This design was run with modified .lib files in place of the original ASAP7 PDK's. Gate delays, capacitances and power were changed (see the excerpt below), so these are not the results of the original ASAP7. The PDK's .lef, .gds and wire RC files are unchanged.

==> src/rtl/msg_uart_tx.sv <==
// msg_uart_tx: transmits a fixed, parameter-defined message as 8N1-style UART
// frames (LSB first), launched by a rising edge on an asynchronous start input.
// An optional even-parity bit is built in when MSG_UART_TX_PARITY_EN is defined.
// Optional idle gap between bytes; repeat mode restarts the message without idling.
module msg_uart_tx #(
    parameter int                   CLK_DIV   = 434,
    parameter int                   MSG_LEN   = 17,
    parameter logic [8*MSG_LEN-1:0] MSG_DATA  = 136'h69206C696B65207665726C6F6720746F6F,
    parameter int                   STOP_BITS = 1,
    parameter int                   GAP_BITS  = 0
) (
    input  logic       clk,
    input  logic       rst,
    input  logic       start,
    input  logic       repeat_en,
    input  logic       abort,
    output logic       tx,
    output logic       busy,
    output logic       done,
    output logic [5:0] byte_idx
);

    typedef enum logic [2:0] {
        IDLE   = 3'd0,
        START  = 3'd1,
        DATA   = 3'd2,
`ifdef MSG_UART_TX_PARITY_EN
        PARITY = 3'd3,
`endif
        STOP   = 3'd4,
        GAP    = 3'd5
    } state_t;

    state_t      state, state_n;
    logic        sync1, sync2, edge_reg;
    logic        start_edge;
    logic [15:0] baud;
    logic        bit_end;
    logic [2:0]  bit_cnt;
    logic        stop_cnt;
    logic [7:0]  gap_cnt;
    logic [7:0]  shreg;
    logic        load;
    logic        eob;
    logic        stop_last;
    logic [5:0]  idx_n;
`ifdef MSG_UART_TX_PARITY_EN
    logic        par;
`endif

    // Byte k of the message; byte 0 is the most-significant byte.
    function automatic logic [7:0] msg_byte(input logic [5:0] k);
        int base;
        base = 8 * (MSG_LEN - int'(k)) - 1;
        return MSG_DATA[base -: 8];
    endfunction

    assign start_edge = sync2 & ~edge_reg;
    assign bit_end    = (baud == 16'd0);
    assign stop_last  = (STOP_BITS == 1) || stop_cnt;
    assign busy       = (state != IDLE);

    // Synchronize the asynchronous start level and keep the previous value for edge detection.
    always_ff @(posedge clk or negedge rst) begin
        if (!rst) begin
            sync1    <= 1'b0;
            sync2    <= 1'b0;
            edge_reg <= 1'b0;
        end else begin
            sync1    <= start;
            sync2    <= sync1;
            edge_reg <= sync2;
        end
    end

    // FSM state register.
    always_ff @(posedge clk or negedge rst) begin
        if (!rst) state <= IDLE;
        else      state <= state_n;
    end

    // Next-state logic; abort overrides everything, including the done pulse.
    always_comb begin
        state_n = state;
        load    = 1'b0;
        idx_n   = byte_idx;
        done    = 1'b0;
        eob     = 1'b0;
        case (state)
            IDLE: begin
                if (start_edge && !abort) begin
                    state_n = START;
                    load    = 1'b1;
                    idx_n   = 6'd0;
                end
            end
            START: if (bit_end) state_n = DATA;
            DATA: begin
                if (bit_end && bit_cnt == 3'd7) begin
`ifdef MSG_UART_TX_PARITY_EN
                    state_n = PARITY;
`else
                    state_n = STOP;
`endif
                end
            end
`ifdef MSG_UART_TX_PARITY_EN
            PARITY: if (bit_end) state_n = STOP;
`endif
            STOP: begin
                if (bit_end && stop_last) begin
                    if (GAP_BITS > 0) state_n = GAP;
                    else              eob     = 1'b1;
                end
            end
            GAP: if (bit_end && gap_cnt == 8'(GAP_BITS - 1)) eob = 1'b1;
            default: state_n = IDLE;
        endcase
        if (eob) begin
            if (byte_idx == 6'(MSG_LEN - 1)) begin
                done = 1'b1;
                if (repeat_en) begin
                    state_n = START;
                    load    = 1'b1;
                    idx_n   = 6'd0;
                end else begin
                    state_n = IDLE;
                end
            end else begin
                state_n = START;
                load    = 1'b1;
                idx_n   = byte_idx + 6'd1;
            end
        end
        if (abort && state != IDLE) begin
            state_n = IDLE;
            load    = 1'b0;
            done    = 1'b0;
        end
    end

    // Bit timing, counters, shift register and byte index.
    always_ff @(posedge clk or negedge rst) begin
        if (!rst) begin
            baud     <= 16'd0;
            bit_cnt  <= 3'd0;
            stop_cnt <= 1'b0;
            gap_cnt  <= 8'd0;
            shreg    <= 8'd0;
            byte_idx <= 6'd0;
`ifdef MSG_UART_TX_PARITY_EN
            par      <= 1'b0;
`endif
        end else begin
            if (state_n == IDLE)                          baud <= 16'd0;
            else if (state_n != state || bit_end || load) baud <= 16'(CLK_DIV - 1);
            else                                          baud <= baud - 16'd1;

            bit_cnt  <= (state == DATA) ? bit_cnt + 3'(bit_end) : 3'd0;
            stop_cnt <= (state == STOP) ? stop_cnt ^ bit_end    : 1'b0;
            gap_cnt  <= (state == GAP)  ? gap_cnt + 8'(bit_end) : 8'd0;

            if (load) begin
                shreg <= msg_byte(idx_n);
`ifdef MSG_UART_TX_PARITY_EN
                par   <= ^msg_byte(idx_n);
`endif
            end else if (state == DATA && bit_end) begin
                shreg <= shreg >> 1;
            end

            if (state_n == IDLE) byte_idx <= 6'd0;
            else if (load)       byte_idx <= idx_n;
        end
    end

    // Line level follows the current bit state; idle and stop/gap are high.
    always_comb begin
        tx = 1'b1;
        case (state)
            START:  tx = 1'b0;
            DATA:   tx = shreg[0];
`ifdef MSG_UART_TX_PARITY_EN
            PARITY: tx = par;
`endif
            default: tx = 1'b1;
        endcase
    end

endmodule

==> config.mk <==
export PLATFORM = asap7
export DESIGN_NAME = msg_uart_tx
export DESIGN_NICKNAME = d
export VERILOG_FILES = /design/src/rtl/msg_uart_tx.sv
export SDC_FILE = /design/constraint.sdc
export NUM_CORES = 1
export LEC_CHECK = 0
export BUFFER_PORTS_ARGS = -buffer_cell BUFx2_ASAP7_75t_R
export CAP_MARGIN = 0
export CORE_ASPECT_RATIO = 1.2
export CORE_MARGIN = 0.75
export CORE_UTILIZATION = 62
export CORNER = TC
export DETAILED_ROUTE_END_ITERATION = 7
export GPL_ROUTABILITY_DRIVEN = 0
export PLACE_DENSITY = 0.82
export SETUP_SLACK_MARGIN = 50.0
export SLEW_MARGIN = 10
export SYNTH_ARGS = -nofsm -noshare
export SYNTH_HDL_FRONTEND = slang
export SYNTH_SLANG_ARGS = --single-unit
export TC_NLDM_LIB_FILES = /design/modified/asap7sc7p5t_AO_RVT_TT_nldm_211120.lib /design/modified/asap7sc7p5t_INVBUF_RVT_TT_nldm_220122.lib /design/modified/asap7sc7p5t_OA_RVT_TT_nldm_211120.lib /design/modified/asap7sc7p5t_SIMPLE_RVT_TT_nldm_211120.lib /design/modified/asap7sc7p5t_SEQ_RVT_TT_nldm_220123.lib
==> constraint.sdc <==
# times in ps, capacitances in fF
create_clock -name clk -period 560 [get_ports clk]
set_input_delay 56 -clock clk [delete_from_list [all_inputs] [get_ports clk]]
set_output_delay 56 -clock clk [all_outputs]
set_load 2 [all_outputs]
==> asap7_excerpts/config.mk <==
# Some lines of asap7/config.mk
# A value set with ?= is a default, which the design's own settings replace.
export DONT_USE_CELLS          = *x1p*_ASAP7* *xp*_ASAP7*
export DONT_USE_CELLS          += SDF* ICG*
export MIN_ROUTING_LAYER       ?= M2
export MIN_CLK_ROUTING_LAYER   ?= M4
export MAX_ROUTING_LAYER       ?= M7
==> asap7_excerpts/tech.lef <==
# Some lines of asap7/lef/asap7_tech_1x_201209.lef
LAYER M2
  TYPE ROUTING ;
  DIRECTION HORIZONTAL ;
  WIDTH 0.018 ;
  PITCH 0.045 0.036 ;
END M2
LAYER M3
  TYPE ROUTING ;
  DIRECTION VERTICAL ;
  PITCH 0.036 ;
  WIDTH 0.018 ;
END M3
LAYER M4
  TYPE ROUTING ;
  DIRECTION HORIZONTAL ;
  PITCH 0.048 ;
  WIDTH 0.024 ;
END M4
LAYER M5
  TYPE ROUTING ;
  DIRECTION VERTICAL ;
  PITCH 0.048 ;
  WIDTH 0.024 ;
END M5
LAYER M6
  TYPE ROUTING ;
  DIRECTION HORIZONTAL ;
  PITCH 0.064 ;
  WIDTH 0.032 ;
END M6
LAYER M7
  TYPE ROUTING ;
  DIRECTION VERTICAL ;
  PITCH 0.064 ;
  WIDTH 0.032 ;
  TYPE ROUTING ;
  DIRECTION VERTICAL ;
END M7
# Some lines of asap7/lef/asap7sc7p5t_28_R_1x_220121a.lef
SITE asap7sc7p5t
  CLASS CORE ;
  SIZE 0.054 BY 0.270 ;
END asap7sc7p5t
==> asap7_excerpts/setRC.tcl <==
# Some lines of asap7/setRC.tcl
# Resistance in kohm and capacitance in fF, per um of wire. Final timing uses extracted values instead.
set_layer_rc -layer M2 -resistance 4.62311E-02 -capacitance 1.84542E-01
set_layer_rc -layer M3 -resistance 3.63251E-02 -capacitance 1.53955E-01
set_layer_rc -layer M4 -resistance 2.03083E-02 -capacitance 1.89434E-01
set_layer_rc -layer M5 -resistance 1.93005E-02 -capacitance 1.71593E-01
set_layer_rc -layer M6 -resistance 1.18619E-02 -capacitance 1.76146E-01
set_layer_rc -layer M7 -resistance 1.25311E-02 -capacitance 1.47030E-01
set_wire_rc -signal -resistance 3.23151E-02 -capacitance 1.73323E-01
set_wire_rc -clock -resistance 5.13971E-02 -capacitance 1.44549E-01
==> asap7_excerpts/modified/cells.lib <==
/* modified .lib (not the original values) */
/* Excerpt of the modified library that the flow read. It holds, for a selection of cell families,
   the type with the most total area after synthesis (run 1). Some cells of the worst setup path
   after layout (run 1) are included. Delay tables are given for some arcs of that path, cut to the
   rows and columns near its slews and loads. Of an arc's conditions, only those that set its delay
   on the path are kept. The other tables are samples, cut to their first index points. Units and
   nominal conditions, the same in each file, are given once. Everything else is left out. */
/* /design/modified/asap7sc7p5t_AO_RVT_TT_nldm_211120.lib (modified) */
library (asap7sc7p5t_AO_RVT_TT_nldm_211120) {
  delay_model : table_lookup;
  capacitive_load_unit (1,ff);
  leakage_power_unit : "1pW";
  time_unit : "1ps";
  voltage_unit : "1V";
  nom_voltage : 0.7;
  lu_table_template (delay_template_7x7_x1) {
    variable_1 : input_net_transition;
    variable_2 : total_output_net_capacitance;
  }
  cell (AOI21x1_ASAP7_75t_R) {
    area : 0.11664;
    leakage_power () {
      value : 83.7929;
    }
    pin (Y) {
      direction : output;
      function : "(!A1 * !B) + (!A2 * !B)";
      max_capacitance : 23.04;
      timing () {
        related_pin : "A1";
        timing_sense : negative_unate;
        timing_type : combinational;
        cell_rise (delay_template_7x7_x1) {
          index_1 ("5, 10");
          index_2 ("0.36, 0.72, 1.44");
          values ( \
            "10.6912, 12.6906, 16.5324", \
            "12.3231, 14.3035, 18.1683" \
          );
        }
      }
    }
    pin (A1) {
      direction : input;
      capacitance : 0.823265;
    }
    pin (A2) {
      direction : input;
      capacitance : 0.712834;
    }
    pin (B) {
      direction : input;
      capacitance : 0.839434;
    }
  }
}
/* /design/modified/asap7sc7p5t_INVBUF_RVT_TT_nldm_220122.lib (modified) */
library (asap7sc7p5t_INVBUF_RVT_TT_nldm_211120) {
  lu_table_template (delay_template_7x7_x1) {
    variable_1 : input_net_transition;
    variable_2 : total_output_net_capacitance;
  }
  cell (BUFx2_ASAP7_75t_R) {
    area : 0.0729;
    leakage_power () {
      value : 99.591;
    }
    pin (Y) {
      direction : output;
      function : "A";
      max_capacitance : 92.16;
      timing () {
        related_pin : "A";
        timing_sense : positive_unate;
        timing_type : combinational;
        cell_rise (delay_template_7x7_x1) {
          index_1 ("5, 10, 20");
          index_2 ("1.44, 2.88");
          values ( \
            "17.6533, 21.1095", \
            "19.5063, 22.89", \
            "22.8739, 26.2805" \
          );
        }
      }
    }
    pin (A) {
      direction : input;
      capacitance : 0.42208;
    }
  }
  cell (INVx1_ASAP7_75t_R) {
    area : 0.04374;
    leakage_power () {
      value : 64.9717;
    }
    pin (Y) {
      direction : output;
      function : "!A";
      max_capacitance : 46.08;
      timing () {
        related_pin : "A";
        timing_sense : negative_unate;
        timing_type : combinational;
        cell_rise (delay_template_7x7_x1) {
          index_1 ("5, 10");
          index_2 ("0.72, 1.44");
          values ( \
            "10.4298, 14.8603", \
            "13.136, 17.54" \
          );
        }
      }
    }
    pin (A) {
      direction : input;
      capacitance : 0.51454;
    }
  }
}
/* /design/modified/asap7sc7p5t_OA_RVT_TT_nldm_211120.lib (modified) */
library (asap7sc7p5t_OA_RVT_TT_nldm_211120) {
  lu_table_template (delay_template_7x7_x1) {
    variable_1 : input_net_transition;
    variable_2 : total_output_net_capacitance;
  }
  cell (OA21x2_ASAP7_75t_R) {
    area : 0.10206;
    leakage_power () {
      value : 195.604;
    }
    pin (Y) {
      direction : output;
      function : "(A1 * B) + (A2 * B)";
      max_capacitance : 92.16;
      timing () {
        related_pin : "A1";
        timing_sense : positive_unate;
        timing_type : combinational;
        cell_fall (delay_template_7x7_x1) {
          index_1 ("5, 10, 20");
          index_2 ("1.44, 2.88");
          values ( \
            "32.2098, 36.9166", \
            "33.9077, 38.6014", \
            "37.3145, 42.0027" \
          );
        }
      }
    }
    pin (A1) {
      direction : input;
      capacitance : 0.571325;
    }
    pin (A2) {
      direction : input;
      capacitance : 0.602438;
    }
    pin (B) {
      direction : input;
      capacitance : 0.589834;
    }
  }
}
/* /design/modified/asap7sc7p5t_SIMPLE_RVT_TT_nldm_211120.lib (modified) */
library (asap7sc7p5t_SIMPLE_RVT_TT_nldm_211120) {
  lu_table_template (delay_template_7x7_x1) {
    variable_1 : input_net_transition;
    variable_2 : total_output_net_capacitance;
  }
  power_lut_template (power_template_7x7_x1) {
    variable_1 : input_transition_time;
    variable_2 : total_output_net_capacitance;
  }
  cell (AND2x2_ASAP7_75t_R) {
    area : 0.08748;
    pin (Y) {
      direction : output;
      function : "(A * B)";
      max_capacitance : 92.16;
      timing () {
        related_pin : "B";
        timing_sense : positive_unate;
        timing_type : combinational;
        cell_rise (delay_template_7x7_x1) {
          index_1 ("10, 20, 40");
          index_2 ("1.44, 2.88");
          values ( \
            "28.6171, 33.5205", \
            "32.7625, 37.6297", \
            "39.6924, 44.6786" \
          );
        }
      }
    }
    pin (A) {
      direction : input;
      capacitance : 0.41566;
    }
    pin (B) {
      direction : input;
      capacitance : 0.452637;
    }
  }
  cell (AND3x1_ASAP7_75t_R) {
    area : 0.08748;
    leakage_power () {
      value : 96.7296;
    }
    pin (Y) {
      direction : output;
      function : "(A * B * C)";
      max_capacitance : 46.08;
      internal_power () {
        related_pin : "C";
        rise_power (power_template_7x7_x1) {
          index_1 ("5, 10, 20");
          index_2 ("0.72, 1.44, 2.88");
          values ( \
            "0.114418, 0.119409, 0.124774", \
            "0.110656, 0.115418, 0.120815", \
            "0.105109, 0.10943, 0.11211" \
          );
        }
      }
    }
    pin (A) {
      direction : input;
      capacitance : 0.507189;
    }
    pin (B) {
      direction : input;
      capacitance : 0.475593;
    }
    pin (C) {
      direction : input;
      capacitance : 0.474969;
    }
  }
  cell (NAND2x1_ASAP7_75t_R) {
    area : 0.08748;
    leakage_power () {
      value : 104.008;
    }
    pin (Y) {
      direction : output;
      function : "(!A) + (!B)";
      max_capacitance : 46.08;
      timing () {
        related_pin : "A";
        timing_sense : negative_unate;
        timing_type : combinational;
        cell_rise (delay_template_7x7_x1) {
          index_1 ("5, 10, 20");
          index_2 ("0.72, 1.44");
          values ( \
            "11.7261, 15.0757", \
            "13.6645, 17.124", \
            "17.7983, 21.1926" \
          );
        }
      }
    }
    pin (A) {
      direction : input;
      capacitance : 0.841656;
    }
    pin (B) {
      direction : input;
      capacitance : 0.841781;
    }
  }
  cell (NOR2x1_ASAP7_75t_R) {
    area : 0.08748;
    leakage_power () {
      value : 70.574;
    }
    pin (Y) {
      direction : output;
      function : "(!A * !B)";
      max_capacitance : 46.08;
      timing () {
        related_pin : "A";
        timing_sense : negative_unate;
        timing_type : combinational;
        cell_rise (delay_template_7x7_x1) {
          index_1 ("5, 10");
          index_2 ("0.72, 1.44");
          values ( \
            "7.69181, 10.017", \
            "8.93795, 11.2815" \
          );
        }
      }
    }
    pin (A) {
      direction : input;
      capacitance : 0.871183;
    }
    pin (B) {
      direction : input;
      capacitance : 0.884947;
    }
  }
  cell (OR3x1_ASAP7_75t_R) {
    area : 0.08748;
    leakage_power () {
      value : 124.471;
    }
    pin (Y) {
      direction : output;
      function : "(A) + (B) + (C)";
      max_capacitance : 46.08;
    }
    pin (A) {
      direction : input;
      capacitance : 0.402226;
    }
    pin (B) {
      direction : input;
      capacitance : 0.376082;
    }
    pin (C) {
      direction : input;
      capacitance : 0.376277;
    }
  }
  cell (OR4x1_ASAP7_75t_R) {
    area : 0.10206;
    pin (Y) {
      direction : output;
      function : "(A) + (B) + (C) + (D)";
      max_capacitance : 46.08;
      timing () {
        related_pin : "C";
        timing_sense : positive_unate;
        timing_type : combinational;
        cell_fall (delay_template_7x7_x1) {
          index_1 ("20, 40, 80");
          index_2 ("0.72, 1.44");
          values ( \
            "37.482, 41.4044", \
            "41.1859, 45.0958", \
            "46.9485, 51.033" \
          );
        }
      }
    }
    pin (A) {
      direction : input;
      capacitance : 0.405399;
    }
    pin (B) {
      direction : input;
      capacitance : 0.375261;
    }
    pin (C) {
      direction : input;
      capacitance : 0.372488;
    }
    pin (D) {
      direction : input;
      capacitance : 0.385718;
    }
  }
  cell (TIEHIx1_ASAP7_75t_R) {
    area : 0.04374;
    leakage_power () {
      value : 0.797918;
    }
    pin (H) {
      direction : output;
      function : "1";
    }
  }
  cell (XNOR2x2_ASAP7_75t_R) {
    area : 0.16038;
    leakage_power () {
      value : 198.691;
    }
    pin (Y) {
      direction : output;
      function : "(A * B) + (!A * !B)";
      max_capacitance : 92.16;
      internal_power () {
        related_pin : "B";
        when : "!A";
        rise_power (power_template_7x7_x1) {
          index_1 ("5, 10, 20");
          index_2 ("1.44, 2.88");
          values ( \
            "0.72964, 0.741318", \
            "0.723741, 0.734935", \
            "0.715054, 0.726248" \
          );
        }
      }
    }
    pin (A) {
      direction : input;
      capacitance : 0.933749;
    }
    pin (B) {
      direction : input;
      capacitance : 0.902734;
    }
  }
  cell (XOR2x2_ASAP7_75t_R) {
    area : 0.16038;
    pin (Y) {
      direction : output;
      function : "(A * !B) + (!A * B)";
      max_capacitance : 92.16;
      timing () {
        related_pin : "B";
        timing_sense : negative_unate;
        timing_type : combinational;
        when : "A";
        cell_rise (delay_template_7x7_x1) {
          index_1 ("20, 40, 80");
          index_2 ("1.44, 2.88");
          values ( \
            "48.6838, 53.5731", \
            "56.2643, 61.2384", \
            "67.0821, 71.9686" \
          );
        }
      }
    }
    pin (A) {
      direction : input;
      capacitance : 0.884004;
    }
    pin (B) {
      direction : input;
      capacitance : 0.93315;
    }
  }
}
/* /design/modified/asap7sc7p5t_SEQ_RVT_TT_nldm_220123.lib (modified) */
library (asap7sc7p5t_SEQ_RVT_TT_nldm_220123) {
  lu_table_template (delay_template_7x7) {
    variable_1 : input_net_transition;
    variable_2 : total_output_net_capacitance;
  }
  power_lut_template (passive_power_template_7x1) {
    variable_1 : input_transition_time;
  }
  cell (DFFASRHQNx1_ASAP7_75t_R) {
    area : 0.37908;
    leakage_power () {
      value : 314.525;
    }
    pin (QN) {
      direction : output;
      function : "IQN";
      max_capacitance : 46.08;
      timing () {
        related_pin : "CLK";
        timing_sense : non_unate;
        timing_type : rising_edge;
        cell_fall (delay_template_7x7) {
          index_1 ("10, 20, 40");
          index_2 ("1.44, 2.88");
          values ( \
            "90.984, 104.797", \
            "96.0897, 109.905", \
            "104.7, 118.52" \
          );
        }
      }
    }
    pin (CLK) {
      direction : input;
      capacitance : 0.425867;
      internal_power () {
        when : "(!D * !RESETN * !SETN * !QN)";
        rise_power (passive_power_template_7x1) {
          index_1 ("5, 10, 20");
          values ( \
            "0.267014, 0.264108, 0.259228" \
          );
        }
      }
    }
    pin (D) {
      direction : input;
      capacitance : 0.516745;
    }
    pin (RESETN) {
      direction : input;
      capacitance : 0.680607;
    }
    pin (SETN) {
      direction : input;
      capacitance : 0.993094;
    }
    ff (IQN,IQNN) {
      clear : "!SETN";
      clocked_on : "CLK";
      next_state : "!D";
      preset : "!RESETN";
    }
  }
}
The following results are with the modified .lib, not the original.
=== After elaboration in Yosys (flattened, before gate mapping) ===
Index checks and enable logic that the tools add are counted.

* Register bits: 47
* Word-level logic and storage cells: 75

* Add/subtract/negate cells: 6
* Equal/unequal tests: 8
* Shift-type cells: 1
* Muxes and demuxes: 34
* Bitwise operators: 2
* Reductions and logical operators: 15

{| class="wikitable"
|+ Operators by type and width
! kind !! count
|-
| 143-bit by 11-bit indexed part select with 8-bit output, first input constant || 1
|-
| 6-bit 2-to-1 mux || 7
|-
| 16-bit 2-to-1 mux || 2
|-
| 8-bit 2-to-1 mux || 3
|-
| 3-bit 2-to-1 mux || 7
|-
| 16-bit logical NOT || 1
|-
| 16-bit by 1-bit subtractor with 16-bit output, second input constant || 1
|-
| 1-bit 2-to-1 mux || 12
|-
| 3-bit case mux with 4 select lines || 1
|-
| 10-bit by 2-bit subtractor with 11-bit output, second input constant || 1
|-
| 3-bit equality test, second input constant || 3
|-
| 8-bit by 1-bit adder with 8-bit output || 1
|-
| 8-bit equality test, second input constant || 1
|-
| 5-bit by 6-bit subtractor with 7-bit output, first input constant || 1
|-
| 6-bit by 1-bit adder with 6-bit output, second input constant || 1
|-
| 6-bit by 5-bit equality test with 1-bit output, second input constant || 1
|-
| 3-bit logical NOT || 2
|-
| 1-bit logical AND || 5
|-
| 1-bit case mux with 2 select lines || 2
|-
| 2-bit nonzero test || 2
|-
| 3-bit by 1-bit adder with 3-bit output || 1
|-
| 3-bit by 1-bit equality test with 1-bit output, second input constant || 1
|-
| 3-bit by 2-bit equality test with 1-bit output, second input constant || 1
|-
| 3-bit inequality test || 1
|-
| other kinds (6) || 7
|}

=== Logic depth before layout (Yosys ltp) ===
Gate-level depths: netlist (run 1).

* Depth in word-level cells: 12
* Depth in mapped cells: 13

=== Worst setup path after synthesis (run 1) ===
OpenSTA, ideal clock, no wires.

* Kind: flip-flop to flip-flop
* Start: reg state[0]
* End: reg shreg[1]
* Library setup time: 31.1 ps
* Arrival: 470.7 ps
* Slack: 58.3 ps
* Stages on the path, launching flop included: 10
* Path buffers: 0
* Period minus slack after synthesis: 501.7 ps
* Path through: DFFASRHQNx1 INVx1 OA21x2 OR5x1 OA211x2 OR3x1 XOR2x2 AND2x2 OA211x2 OA21x2

* Longest elaborated chain between the ends: 9

{| class="wikitable"
|+ RTL lines
! element !! line !! source
|-
| start: declaration || 34 || <nowiki>state_t state, state_n;</nowiki>
|-
| start signal: assignment || 79 || <nowiki>else state <= state_n;</nowiki>
|-
| 3-bit logical NOT || 89 || <nowiki>case (state)</nowiki>
|-
| 6-bit 2-to-1 mux || 89 ||
|-
| 6-bit 2-to-1 mux || 122 || <nowiki>if (repeat_en) begin</nowiki>
|-
| 6-bit 2-to-1 mux || 120 || <nowiki>if (byte_idx == 6'(MSG_LEN - 1)) begin</nowiki>
|-
| 6-bit 2-to-1 mux || 119 || <nowiki>if (eob) begin</nowiki>
|-
| 5-bit by 6-bit subtractor with 7-bit output || 54 || <nowiki>base = 8 * (MSG_LEN - int'(k)) - 1;</nowiki>
|-
| 10-bit by 2-bit subtractor with 11-bit output || 54 ||
|-
| 143-bit by 11-bit indexed part select with 8-bit output || 55 || <nowiki>return MSG_DATA[base -: 8];</nowiki>
|-
| 8-bit 2-to-1 mux || 163 || <nowiki>if (load) begin</nowiki>
|-
| end signal: assignment || 164 || <nowiki>shreg <= msg_byte(idx_n);</nowiki>
|-
| end signal: assignment || 169 || <nowiki>shreg <= shreg >> 1;</nowiki>
|-
| end: declaration || 42 || <nowiki>logic [7:0] shreg;</nowiki>
|}

Several ways; a longest one is shown, not always the timed one.
A chain may end at the register's enable or synchronous reset.

=== Worst setup path after layout (run 1) ===
* Start: reg gap_cnt[7]
* End: reg shreg[1]

* Longest elaborated chain between the ends: 9

{| class="wikitable"
|+ RTL lines
! element !! line !! source
|-
| start: declaration || 41 || <nowiki>logic [7:0] gap_cnt;</nowiki>
|-
| start signal: assignment || 161 || <nowiki>gap_cnt <= (state == GAP) ? gap_cnt + 8'(bit_end) : 8'd0;</nowiki>
|-
| 8-bit equality test (*) || 116 || <nowiki>GAP: if (bit_end && gap_cnt == 8'(GAP_BITS - 1)) eob = 1'b1;</nowiki>
|-
| 1-bit logical AND (*) || 116 ||
|-
| 1-bit 2-to-1 mux (*) || 116 ||
|-
| 1-bit case mux with 2 select lines (*) || 89 ||
|-
| 6-bit 2-to-1 mux || 119 ||
|-
| 5-bit by 6-bit subtractor with 7-bit output || 54 ||
|-
| 10-bit by 2-bit subtractor with 11-bit output || 54 ||
|-
| 143-bit by 11-bit indexed part select with 8-bit output || 55 ||
|-
| 8-bit 2-to-1 mux || 163 ||
|}

Mark *: on every way between the ends. The rest lies on a longest branch, timed or not.

=== Cells and area after synthesis (run 1), for the excerpt's cell types ===
{| class="wikitable"
|+ Cells by type
! library cell !! count !! total area (um^2)
|-
| DFFASRHQNx1 || 46 || 17.438
|-
| XNOR2x2 || 13 || 2.085
|-
| AND3x1 || 23 || 2.012
|-
| AND2x2 || 22 || 1.925
|-
| NAND2x1 || 22 || 1.925
|-
| OA21x2 || 18 || 1.837
|-
| OR3x1 || 15 || 1.312
|-
| AOI21x1 || 11 || 1.283
|-
| XOR2x2 || 7 || 1.123
|-
| BUFx2 || 15 || 1.094
|-
| NOR2x1 || 10 || 0.875
|-
| INVx1 || 14 || 0.612
|-
| OR4x1 || 5 || 0.510
|-
| TIEHIx1 || 1 || 0.044
|-
| types not in the excerpt (18) || 72 || 8.194
|-
| total || 294 || 42.267
|}

=== Slew, load and delay along the final worst setup path (run 1) ===
With extracted wires. A load is pins plus wire; the timer also models wire resistance, so a delay can differ from the table's value at that load.

* Kind: flip-flop to flip-flop
* Clock arrival at the launching flip-flop: 54.6 ps

{| class="wikitable"
|+ Arcs
! library cell !! arc !! edge in and out !! input wire delay (ps) !! input slew (ps) !! fanout !! load (fF) !! cell delay (ps) !! output arrival (ps)
|-
| DFFASRHQNx1 || CLK->QN || rise->fall || 0.0 || 39.9 || 3 || 2.18 || 111.7 || 166.2
|-
| OR4x1 || C->Y || fall->fall || 0.1 || 51.2 || 2 || 1.39 || 46.4 || 212.8
|-
| OA21x2 || A1->Y || fall->fall || 0.2 || 18.6 || 3 || 1.91 || 38.2 || 251.2
|-
| OR5x1 || E->Y || fall->fall || 0.3 || 18.0 || 2 || 1.23 || 49.1 || 300.6
|-
| OA211x2 || C->Y || fall->fall || 0.2 || 19.3 || 2 || 1.26 || 55.8 || 356.6
|-
| OR3x1 || B->Y || fall->fall || 0.1 || 20.8 || 3 || 2.27 || 36.6 || 393.3
|-
| XOR2x2 || B->Y || fall->rise || 0.1 || 22.0 || 1 || 0.52 || 46.3 || 439.7
|-
| AND2x2 || B->Y || rise->rise || 0.0 || 11.4 || 2 || 1.28 || 28.6 || 468.4
|-
| OA211x2 || C->Y || rise->rise || 0.0 || 17.0 || 1 || 0.94 || 38.0 || 506.4
|-
| OA21x2 || A2->Y || rise->rise || 0.1 || 16.7 || 1 || 0.70 || 29.9 || 536.4
|}

* Arrival: 536.5 ps
* Data required time: 596.3 ps
* Slack: 59.9 ps

The following results are with the modified .lib, not the original.
==> results of run 1 <==
[power breakdown]
| group | internal (µW) | switching [µW] | leakage, µW | total [µW] |
|---|---|---|---|---|
| Clock | 12.2 | 29.3 | 0.000596 | 41.5 |
| Combinational | 193 | 134 | 0.0315 | 328 |
| Sequential | 107 | 16.1 | 0.00768 | 123 |
| Total | 312 | 180 | 0.0397 | 492 |
[timing repair]
| item | CTS | global route |
|---|---|---|
| cloned | 0 | 0 |
| gates resized for setup | 1 | 2 |
| pin swaps | 3 | 8 |
| hold buffers | 2 | 0 |
| endpoints found under the setup margin | 18 | 17 |
| endpoints found under the hold margin | 1 | 0 |
| setup buffers | 6 | 22 |
[cells in the mapped netlist (2+ instances only)]
master and number:
NAND2x1_ASAP7_75t_R 22, AND3x1_ASAP7_75t_R 23, OAI21x1_ASAP7_75t_R 8, AND2x4_ASAP7_75t_R 6
XOR2x2_ASAP7_75t_R 7, BUFx3_ASAP7_75t_R 2, BUFx6f_ASAP7_75t_R 2, OR4x1_ASAP7_75t_R 5
AND2x2_ASAP7_75t_R 22, INVx1_ASAP7_75t_R 14, DFFASRHQNx1_ASAP7_75t_R 46, OR3x1_ASAP7_75t_R 15
OR2x2_ASAP7_75t_R 8, OA21x2_ASAP7_75t_R 18, XNOR2x2_ASAP7_75t_R 13, NOR2x1_ASAP7_75t_R 10
OR5x1_ASAP7_75t_R 2, AND4x1_ASAP7_75t_R 5, AND5x1_ASAP7_75t_R 3, AO32x1_ASAP7_75t_R 2
BUFx2_ASAP7_75t_R 15, AO21x1_ASAP7_75t_R 12, AOI21x1_ASAP7_75t_R 11, OA211x2_ASAP7_75t_R 15
[critical path, delay by kind of cell (launching register included)]
family	cells	cell delay, ps
flip-flops	1	112
XOR/XNOR	1	46
AND/OR/NAND/NOR	4	161
AO/OA/AOI/OAI	4	162
[worst max path at each step]
stage / from / endpoint
floorplan: state[0]$_DFF_PN0_ / shreg[1]$_DFFE_PN0P_
global placement: gap_cnt[2]$_DFF_PN0_ / shreg[2]$_DFFE_PN0P_
detailed placement: baud[5]$_DFF_PN0_ / shreg[3]$_DFFE_PN0P_
CTS: gap_cnt[7]$_DFF_PN0_ / shreg[2]$_DFFE_PN0P_
global route: gap_cnt[7]$_DFF_PN0_ / shreg[1]$_DFFE_PN0P_
finish: gap_cnt[7]$_DFF_PN0_ / shreg[1]$_DFFE_PN0P_
[layout make-up]
type                    count  area [µm²]
clock buffers               6       0.467
clock inverters             2       0.175
flip-flops and latches     46        17.4
repair buffers             55        4.71
inverters                  15       0.671
fillers                   332        16.8
tie cells                  46        2.01
multi-input cells         213        22.6
well taps                  66        1.92
[stage by stage]
stage	cell area (µm²)	std cells
after floorplan	44.2	339
after global placement	46.6	411
after detailed placement	46.6	411
after CTS	47.9	427
after global routing	50.0	449
final	50.0	449
[cells in the final DEF, fill, tap and decap left out, drive strengths merged]
cell and instances:
NAND2 22, XOR2 7, OAI21 8, OR2 8, OR4 5, BUF 61
AND5 4, OA21 18, OR5 2, TIEHI 46, NOR3 1, NAND3 1
AOI21 11, NOR2 10, AND2 28, XNOR2 13, AO22 1, AO21 12
OR3 15, AND3 23, DFFASRHQN 46, AND4 6, AOI211 1, AO32 2
INV 17, OA211 15
[per-layer routing]
metal,wire (µm),vias up,part of all wire [%]
M1,-,1145,-
M2,257,1705,35
M3,404,205,54
M4,69,15,9.3
M5,11,0,1.5
M6,0,0,0
M7,0,-,0
[logic make-up (layout without fill, tap and decap cells)]
family	after synthesis	after routing	synth area share, %
DFF	46	46	41.3
xor gates and xnor gates	20	20	7.59
buffers and inverters	34	78	5.28
and+or+nand+nor	125	125	28.3
other	1	46	0.103
AOI/OAI and AO/OA	68	68	17.5
==> results.ini, run 1 <==
[worst_setup_path]
worst-endpoint-arrival_ps=536
r2r_slack_ps=60
worstPathCellList=OR4x1 -> OA21x2 -> OR5x1 -> OA211x2 -> OR3x1 -> XOR2x2 -> AND2x2 -> OA211x2 -> OA21x2
worstPathRequired_ps=596
worstSetupStartpointType=flip-flop
end_kind=flip-flop
rr_worst_depth=9
max_stage_delay_ps=112
worst_r2r_endpoint=shreg[1]$_DFFE_PN0P_
cpMaxStageDelayCell=DFFASRHQNx1_ASAP7_75t_R
timing.critical_path.fanout_max=3
setup.worst_path.class=flip-flop to flip-flop
crit-reg2reg-launch=gap_cnt[7]$_DFF_PN0_

[final_layout]
max_flop_register=baud
final_layout_size_suffix_gt1_share_pct=41.0
leading_registers_by_flop_count=baud: 16 flops, gap_cnt: 8 flops, shreg: 7 flops
n_antenna_cell=0
area_growth_syn_to_layout_pct=18.4
utilization_pct=74.8
largest_register_ffs=16
final_nets=387

[synthesis]
post_syn_area_per_cell_um2=0.144
ys_warn_count=1
yosysSeqAreaShare_pct=41.3
ys.flop_type=DFFASRHQNx1_ASAP7_75t_R
yosys-top-cells-area=DFFASRHQNx1_ASAP7_75t_R, XNOR2x2_ASAP7_75t_R, AND3x1_ASAP7_75t_R
syn-cell-area_um2=42.3
post_synth_num_cell_types=32
flip_flop_and_latch_count_after_synthesis=46
share_of_flip_flops_with_an_asynchronous_set_or_reset_pct=100
yosysTopAreaCell=DFFASRHQNx1_ASAP7_75t_R
syn-instance-count=294
share_of_yosys_cell_area_claimed_by_the_top_area_cell_type_pct=41.3

[grt]
grt-ovfl-total=0
m4_usage_pct=1.83
globalRouteTotalUtil_pct=9.68
grt_max_degree=47
grt_use_m3_pct=21.4
global_route.usage.m2_pct=21.8
grt_busiest_layer=M2
grt_first_pass_wirelength_mm=1.19
grt_pass1_vias=2692

[power_and_ir_drop]
power_per_cell_area_nw_per_um2=9830
report.power.total_uw=492
peakVddDrop_mv=3.65
power.leakage_uw=0.0397

[cts]
tritoncts.num_buffers=5
clockBufferDepth=2
cts_tree=done
clock_sink_count=46
clock_latency_reported_for_the_late_side_of_the_worst_skew_pair_ps=57
cts_root_buf=BUFx2_ASAP7_75t_R
cts.htree.levels=2
cts.reportedPaths.clkPinSlew_ps=44

[sta]
final-max-slew-violation-count=0
holdWs_ps=0.693
finalSetupTns_ps=0
clock-skew-final_ps=6.96
timing_worst_slew_pin_value_ps=197
achievable-frequency_mhz=2000
setup_slack_ps=59.9
finalHoldViolations=0
final_period_minus_worst_setup_slack_ps=500
final_min_period_over_clock_period_pct=89.3
timing.slew.headroom_pct=38.5
setup_repair_after_global_routing_missed_its_margin=false
setup_viol=0

[run]
max-cap-violations=0

[floorplanning]
fp.dieW_um=9.04
floorplan.initialDensity_pct=63.2
y_dimension_of_the_die_um=10.5
core_region_area_um2=66.9
fp.dieArea_um2=95.3
io_pins=14
floorplan.rows=33

[worst_hold_path]
hold_path_class=input port to asynchronous set/reset pin

[route]
drt.antenna.violating_nets=0
route.detailed.drc=0
route.detailed.vias_per_inst=6.84
wirelength_um=743
firstDrtPassIters=4
wl_per_cell_um=1.65
drt_first_iter_violations=47
overall_via_count_from_detail_route=3070

[placed_design]
numPortBuffers=13
place_hpwl_um=541
placement.setup.worst_slack_ps=39.5

[status]
status=complete, no violations

Note: power is estimated with default switching activity, not from simulation.
==> inputs of run 2 (changes only) <==
--- a/config.mk
+++ b/config.mk
@@ -5,7 +5,7 @@
 export SDC_FILE = /design/constraint.sdc
 export NUM_CORES = 1
 export LEC_CHECK = 0
-export BUFFER_PORTS_ARGS = -buffer_cell BUFx2_ASAP7_75t_R
+export BUFFER_PORTS_ARGS = -buffer_cell BUFx4_ASAP7_75t_R
 export CAP_MARGIN = 0
 export CORE_ASPECT_RATIO = 1.2
 export CORE_MARGIN = 0.75
==> constraint.sdc (replaced) <==
# times in ps, capacitances in fF
create_clock -name clk -period 560 [get_ports clk]
set_input_delay 56 -clock clk [delete_from_list [all_inputs] [get_ports clk]]
set_output_delay 56 -clock clk [all_outputs]
set_load 1 [all_outputs]
The following results are with the modified .lib, not the original.
==> results.ini, run 2 (same netlist as run 1, synthesis figures left out) <==
[grt]
grt-ovfl-total=0  ; unchanged
grt_pass1_vias=2728  ; +1.3%
globalRouteTotalUtil_pct=10.2  ; +0.49 points
grt_first_pass_wirelength_mm=1.23  ; +3.6%
grt_max_degree=47  ; unchanged

[final_layout]
max_flop_register=baud
leading_registers_by_flop_count=baud: 16 flops, gap_cnt: 8 flops, shreg: 7 flops
layout.cells.most_common_list=DFFASRHQNx1_ASAP7_75t_R, TIEHIx1_ASAP7_75t_R, BUFx3_ASAP7_75t_R, AND3x1_ASAP7_75t_R, NAND2x1_ASAP7_75t_R
final_layout_size_suffix_gt1_share_pct=40.3  ; -0.73 points
finalNonFillerCells=446  ; -0.67%
area_growth_syn_to_layout_pct=18.5  ; about the same
final_nets=384  ; -0.78%
n_antenna_cell=0  ; unchanged
fill_cells=347  ; +4.5%
largest_register_ffs=16  ; unchanged

[route]
firstDrtPassIters=4  ; unchanged
route.detailed.drc=0  ; unchanged
wirelength_um=769  ; +3.5%
route.detailed.vias_per_inst=6.87  ; +0.44%
wl_per_cell_um=1.72  ; +4.2%
overall_via_count_from_detail_route=3063  ; -0.23%
drt_first_iter_violations=79  ; +68%
drt.antenna.violating_nets=0  ; unchanged

[power_and_ir_drop]
peakVddDrop_mv=4.18  ; +15%
power_per_cell_area_nw_per_um2=9870  ; +0.41%
power.leakage_uw=0.0398  ; +0.11%

[cts]
clockBufferDepth=2  ; unchanged
cts_tree=done
clock_sink_count=46  ; unchanged
clock_latency_reported_for_the_late_side_of_the_worst_skew_pair_ps=56  ; about the same
cts.htree.levels=2  ; unchanged
tritoncts.num_buffers=5  ; unchanged
cts.reportedPaths.clkPinSlew_ps=43  ; -2 ps
cts_root_buf=BUFx2_ASAP7_75t_R

[run]
max-cap-violations=0  ; unchanged

[sta]
finalHoldViolations=0  ; unchanged
setup_viol=0  ; unchanged
clock-skew-final_ps=5.60  ; -1.36 ps
final_min_period_over_clock_period_pct=89.5  ; +0.24 points
finalSetupTns_ps=0  ; unchanged
final_period_minus_worst_setup_slack_ps=501  ; +1.34 ps
final-max-slew-violation-count=0  ; unchanged
timing.slew.headroom_pct=67.4  ; +29 points
setup_repair_after_global_routing_missed_its_margin=false
achievable-frequency_mhz=1990  ; -0.27%
timing_worst_slew_pin_value_ps=104  ; -92.7 ps

[worst_setup_path]
max_stage_delay_ps=111  ; about the same
setup.worst_path.class=flip-flop to flip-flop
worstPathCellList=OR4x1 -> OA21x2 -> OR5x1 -> OA211x2 -> OR3x1 -> XOR2x2 -> AND2x2 -> OA211x2 -> OA21x2
timing.critical_path.fanout_max=4  ; +1
worstSetupStartpointType=flip-flop
worst-endpoint-arrival_ps=535  ; about the same
cpMaxStageDelayCell=DFFASRHQNx1_ASAP7_75t_R
worstPathRequired_ps=594  ; -3 ps
end_kind=flip-flop

[placed_design]
inst_count_dp=408  ; -0.73%
place_hpwl_um=549  ; +1.6%
numPortBuffers=13  ; unchanged

[worst_hold_path]
hold_path_class=input port to asynchronous set/reset pin

[floorplanning]
io_pins=14  ; unchanged
fp.dieArea_um2=95.3  ; unchanged
floorplan.rows=33  ; unchanged
floorplan.initialDensity_pct=63.2  ; unchanged
y_dimension_of_the_die_um=10.5  ; unchanged
core_region_area_um2=66.9  ; unchanged
fp.dieW_um=9.04  ; unchanged

[status]
status=complete, no violations

run 2: per-layer routing:
| layer | up-vias | track usage, % | routed length [µm] |
|---|---|---|---|
| M1 | 1142 | - | - |
| M2 | 1687 | 23.1 | 261 |
| M3 | 210 | 21.5 | 417 |
| M4 | 24 | 2.18 | 71 |
| M5 | 0 | 2.93 | 19 |
| M6 | 0 | 0 | 0 |
| M7 | - | 0 | 0 |
run 2: final timing paths:
| kind | start | end | slack [ps] | depth (start not counted) |
|---|---|---|---|---|
| max in group asynchronous | rst | baud[13]$_DFF_PN0_ | 515 | 2 |
| setup reg to reg | gap_cnt[2]$_DFF_PN0_ | shreg[1]$_DFFE_PN0P_ | 59 | 9 |
| hold / removal | rst | shreg[4]$_DFFE_PN0P_ | 6 | 2 |
| hold reg to reg | sync1$_DFF_PN0_ | sync2$_DFF_PN0_ | 76 | 1 |
| setup / recovery | gap_cnt[2]$_DFF_PN0_ | shreg[1]$_DFFE_PN0P_ | 59 | 9 |
| min in group clk | start | sync1$_DFF_PN0_ | 7 | 2 |
run 2: power breakdown:
part / switching (µW) / internal, µW / leakage (µW)
clock network: 29.7 / 11.9 / 0.000576
logic: 133 / 197 / 0.0315
registers: 16.6 / 107 / 0.00768
total: 179 / 315 / 0.0398
run 2: area by class of cell:
| cell class | instances | area (µm²) | area share, % |
|---|---|---|---|
| multi-input combinational | 214 | 22.7 | 45.4 |
| sequential | 46 | 17.4 | 34.8 |
| timing repair buffer | 51 | 4.65 | 9.29 |
| tie | 46 | 2.01 | 4.02 |
| tap | 66 | 1.92 | 3.84 |
| inverter | 15 | 0.671 | 1.34 |
| clock buffer | 6 | 0.481 | 0.961 |
| clock inverter | 2 | 0.160 | 0.320 |
run 2: timing repair:
| item | in CTS | in global routing |
|---|---|---|
| hold endpoints to repair | 47 | 0 |
| hold buffers | 2 | 0 |
| setup buffers | 11 | 16 |
| gates cloned | 0 | 1 |
| resized for setup | 1 | 3 |
| setup endpoints to repair | 18 | 18 |
| pin swaps | 4 | 4 |
run 2: critical path: cells and delay by family (launching register included):
kind,cells,cell delay [ps]
AO/OA/AOI/OAI,4,163
XOR/XNOR,1,47
flip-flops,1,111
AND/OR/NAND/NOR,4,157
run 2: stage by stage:
stage | total power, µW | setup WS [ps] | instance area [µm²] | util (%) | hold slack, ps
6_report | 495 | 58.5 | 50.1 | 74.9 | 5.70
3_5_place_dp | 423 | 31.5 | 46.7 | 69.8 | 64.8
2_1_floorplan | 391 | 58.3 | 44.2 | - | 23.8
3_3_place_gp | 419 | 41.0 | 46.7 | 69.8 | 64.4
5_1_grt | 512 | 50.0 | 50.1 | 74.9 | 0.971
4_1_cts | 467 | 51.2 | 48.5 | 72.5 | 5.10
==> inputs of run 3 (changes only) <==
--- a/config.mk
+++ b/config.mk
@@ -7,7 +7,6 @@
 export LEC_CHECK = 0
 export BUFFER_PORTS_ARGS = -buffer_cell BUFx4_ASAP7_75t_R
 export CAP_MARGIN = 0
-export CORE_ASPECT_RATIO = 1.2
 export CORE_MARGIN = 0.75
 export CORE_UTILIZATION = 62
 export CORNER = TC
The following results are with the modified .lib, not the original.
==> results.ini, run 3 (same netlist as run 1, synthesis figures left out) <==
[status]
status=complete, no violations

[route]
wirelength_um=791  ; +2.9%
route.detailed.drc=0  ; unchanged
firstDrtPassIters=4  ; unchanged
detail_route.wirelength.m2_um=280  ; +7.3%
wl_per_cell_um=1.76  ; +1.9%
m4_length_um=92  ; +30%
drt.antenna.violating_nets=0  ; unchanged
overall_via_count_from_detail_route=3110  ; +1.5%
detailroute.wirelength.m3_um=407  ; -2.4%
route.detailed.vias_per_inst=6.91  ; +0.63%
drt_first_iter_violations=33  ; -58%

[worst_setup_path]
worst-endpoint-arrival_ps=545  ; +9 ps
r2r_slack_ps=50  ; -8 ps
setup.worst_path.class=flip-flop to flip-flop
timing.critical_path.fanout_max=6  ; +2
worstSetupStartpointType=flip-flop
worstPathRequired_ps=595  ; about the same
end_kind=flip-flop

[sta]
timing.slew.headroom_pct=67.7  ; +0.31 points
final_min_period_over_clock_period_pct=91.0  ; +1.4 points
setup_repair_after_global_routing_missed_its_margin=true
timing_worst_slew_pin_value_ps=103  ; -0.977 ps
finalHoldViolations=0  ; unchanged
finalSetupTns_ps=0  ; unchanged
clock-skew-final_ps=7.24  ; +1.65 ps
final-max-slew-violation-count=0  ; unchanged
setup_viol=0  ; unchanged
final_period_minus_worst_setup_slack_ps=510  ; +8.09 ps
achievable-frequency_mhz=1960  ; -1.6%

[power_and_ir_drop]
report.power.total_uw=495  ; about the same
power.leakage_uw=0.0412  ; +3.6%
peakVddDrop_mv=3.02  ; -28%
power_per_cell_area_nw_per_um2=9720  ; -1.5%

[final_layout]
area_growth_syn_to_layout_pct=20.4
layout.cell_area.non_filler_um2=50.9  ; +1.6%
final_layout_size_suffix_gt1_share_pct=42.1  ; +1.8 points
largest_register_ffs=16  ; unchanged
layout.cells.most_common_list=DFFASRHQNx1_ASAP7_75t_R, TIEHIx1_ASAP7_75t_R, BUFx3_ASAP7_75t_R, AND3x1_ASAP7_75t_R, AND2x2_ASAP7_75t_R
leading_registers_by_flop_count=baud: 16 flops, gap_cnt: 8 flops, shreg: 7 flops
final_nets=394  ; +2.6%
max_flop_register=baud
n_antenna_cell=0  ; unchanged

[cts]
clockBufferDepth=2  ; unchanged
cts_root_buf=BUFx2_ASAP7_75t_R
clock_latency_reported_for_the_late_side_of_the_worst_skew_pair_ps=57  ; about the same
tritoncts.num_buffers=5  ; unchanged
cts.htree.levels=2  ; unchanged
cts.reportedPaths.clkPinSlew_ps=43  ; about the same
clock_sink_count=46  ; unchanged
cts_tree=done

[floorplanning]
fp.dieArea_um2=95.2  ; -0.11%
y_dimension_of_the_die_um=9.76  ; -7.5%
io_pins=14  ; unchanged
core_region_area_um2=66.5  ; -0.59%
floorplan.initialDensity_pct=63.6  ; +0.37 points
floorplan.rows=30  ; -9.1%
fp.dieW_um=9.76  ; +8.0%

[placed_design]
place_hpwl_um=542  ; -1.3%
postPlaceCellArea_um2=46.5  ; -0.37%
numPortBuffers=13  ; unchanged

[grt]
grt_max_degree=47  ; unchanged
grt_busiest_layer=M2
grt-ovfl-total=0  ; unchanged
m4_usage_pct=2.07  ; -0.12 points
grt_first_pass_wirelength_mm=1.24  ; +0.89%
globalRouteTotalUtil_pct=9.95  ; -0.23 points
grt_use_m3_pct=19.9  ; -1.6 points
grt_pass1_vias=2673  ; -2.0%
global_route.usage.m2_pct=24.1  ; +1.0 points

[worst_hold_path]
hold_path_class=input port to asynchronous set/reset pin

[run]
max-cap-violations=0  ; unchanged

-- run 3: layout make-up --
type	instances	area (µm²)
fill	328	15.6
inverter	15	0.671
clock buffer	6	0.481
sequential	46	17.4
multi-input combinational	214	22.7
tap	60	1.75
tie	46	2.01
timing repair buffer	61	5.61
clock inverter	2	0.160
-- run 3: worst paths after layout --
kind	from	to	cells past startpoint
worst max register to register	baud[1]$_DFF_PN0_	shreg[2]$_DFFE_PN0P_	9
worst max-delay path	baud[1]$_DFF_PN0_	shreg[2]$_DFFE_PN0P_	9
max in group asynchronous	rst	bit_cnt[1]$_DFF_PN0_	2
min in group clk	start	sync1$_DFF_PN0_	2
worst min register to register	sync1$_DFF_PN0_	sync2$_DFF_PN0_	1
worst min-delay path	rst	baud[10]$_DFF_PN0_	2
-- run 3: worst max-delay path, cell delays in order (launching register included) --
cell and delay [ps]:
DFFASRHQNx1_ASAP7_75t_R 104, AND4x2_ASAP7_75t_R 74, NAND2x2_ASAP7_75t_R 18, OR5x1_ASAP7_75t_R 50, OA211x2_ASAP7_75t_R 60, OR3x1_ASAP7_75t_R 37
AOI21x1_ASAP7_75t_R 34, OA21x2_ASAP7_75t_R 41, OA211x2_ASAP7_75t_R 37, OA21x2_ASAP7_75t_R 29
-- run 3: power breakdown --
| part | leakage (µW) | total [µW] | switching (µW) | internal, µW |
|---|---|---|---|---|
| sequential | 0.00768 | 123 | 16.1 | 107 |
| combinational | 0.0329 | 330 | 135 | 195 |
| clock | 0.000576 | 41.6 | 29.7 | 11.9 |
| total | 0.0412 | 495 | 181 | 314 |
-- run 3: routing by layer --
layer	up-vias	share of wire, %
M6	0	0
M4	12	12
M7	-	0
M1	1162	-
M3	229	51
M5	0	1.4
M2	1707	35
-- run 3: metrics by stage --
stage          hold WS, ps  setup slack, ps  utilization [%]  cells
3_3_place_gp          64.5             44.9             70.0    402
6_report              5.94             50.4             76.5    450
4_1_cts               6.68             50.3             72.5    422
2_1_floorplan         23.8             58.3                -    339
5_1_grt               4.57             43.9             76.5    450
3_5_place_dp          64.5             35.0             70.0    402
-- run 3: timing repair --
action	CTS	global route
pin swaps	1	10
setup endpoints to repair	18	18
hold buffers	2	0
resized for setup	1	4
endpoints found under the hold margin	47	0
setup buffers	10	27
gates cloned	0	1
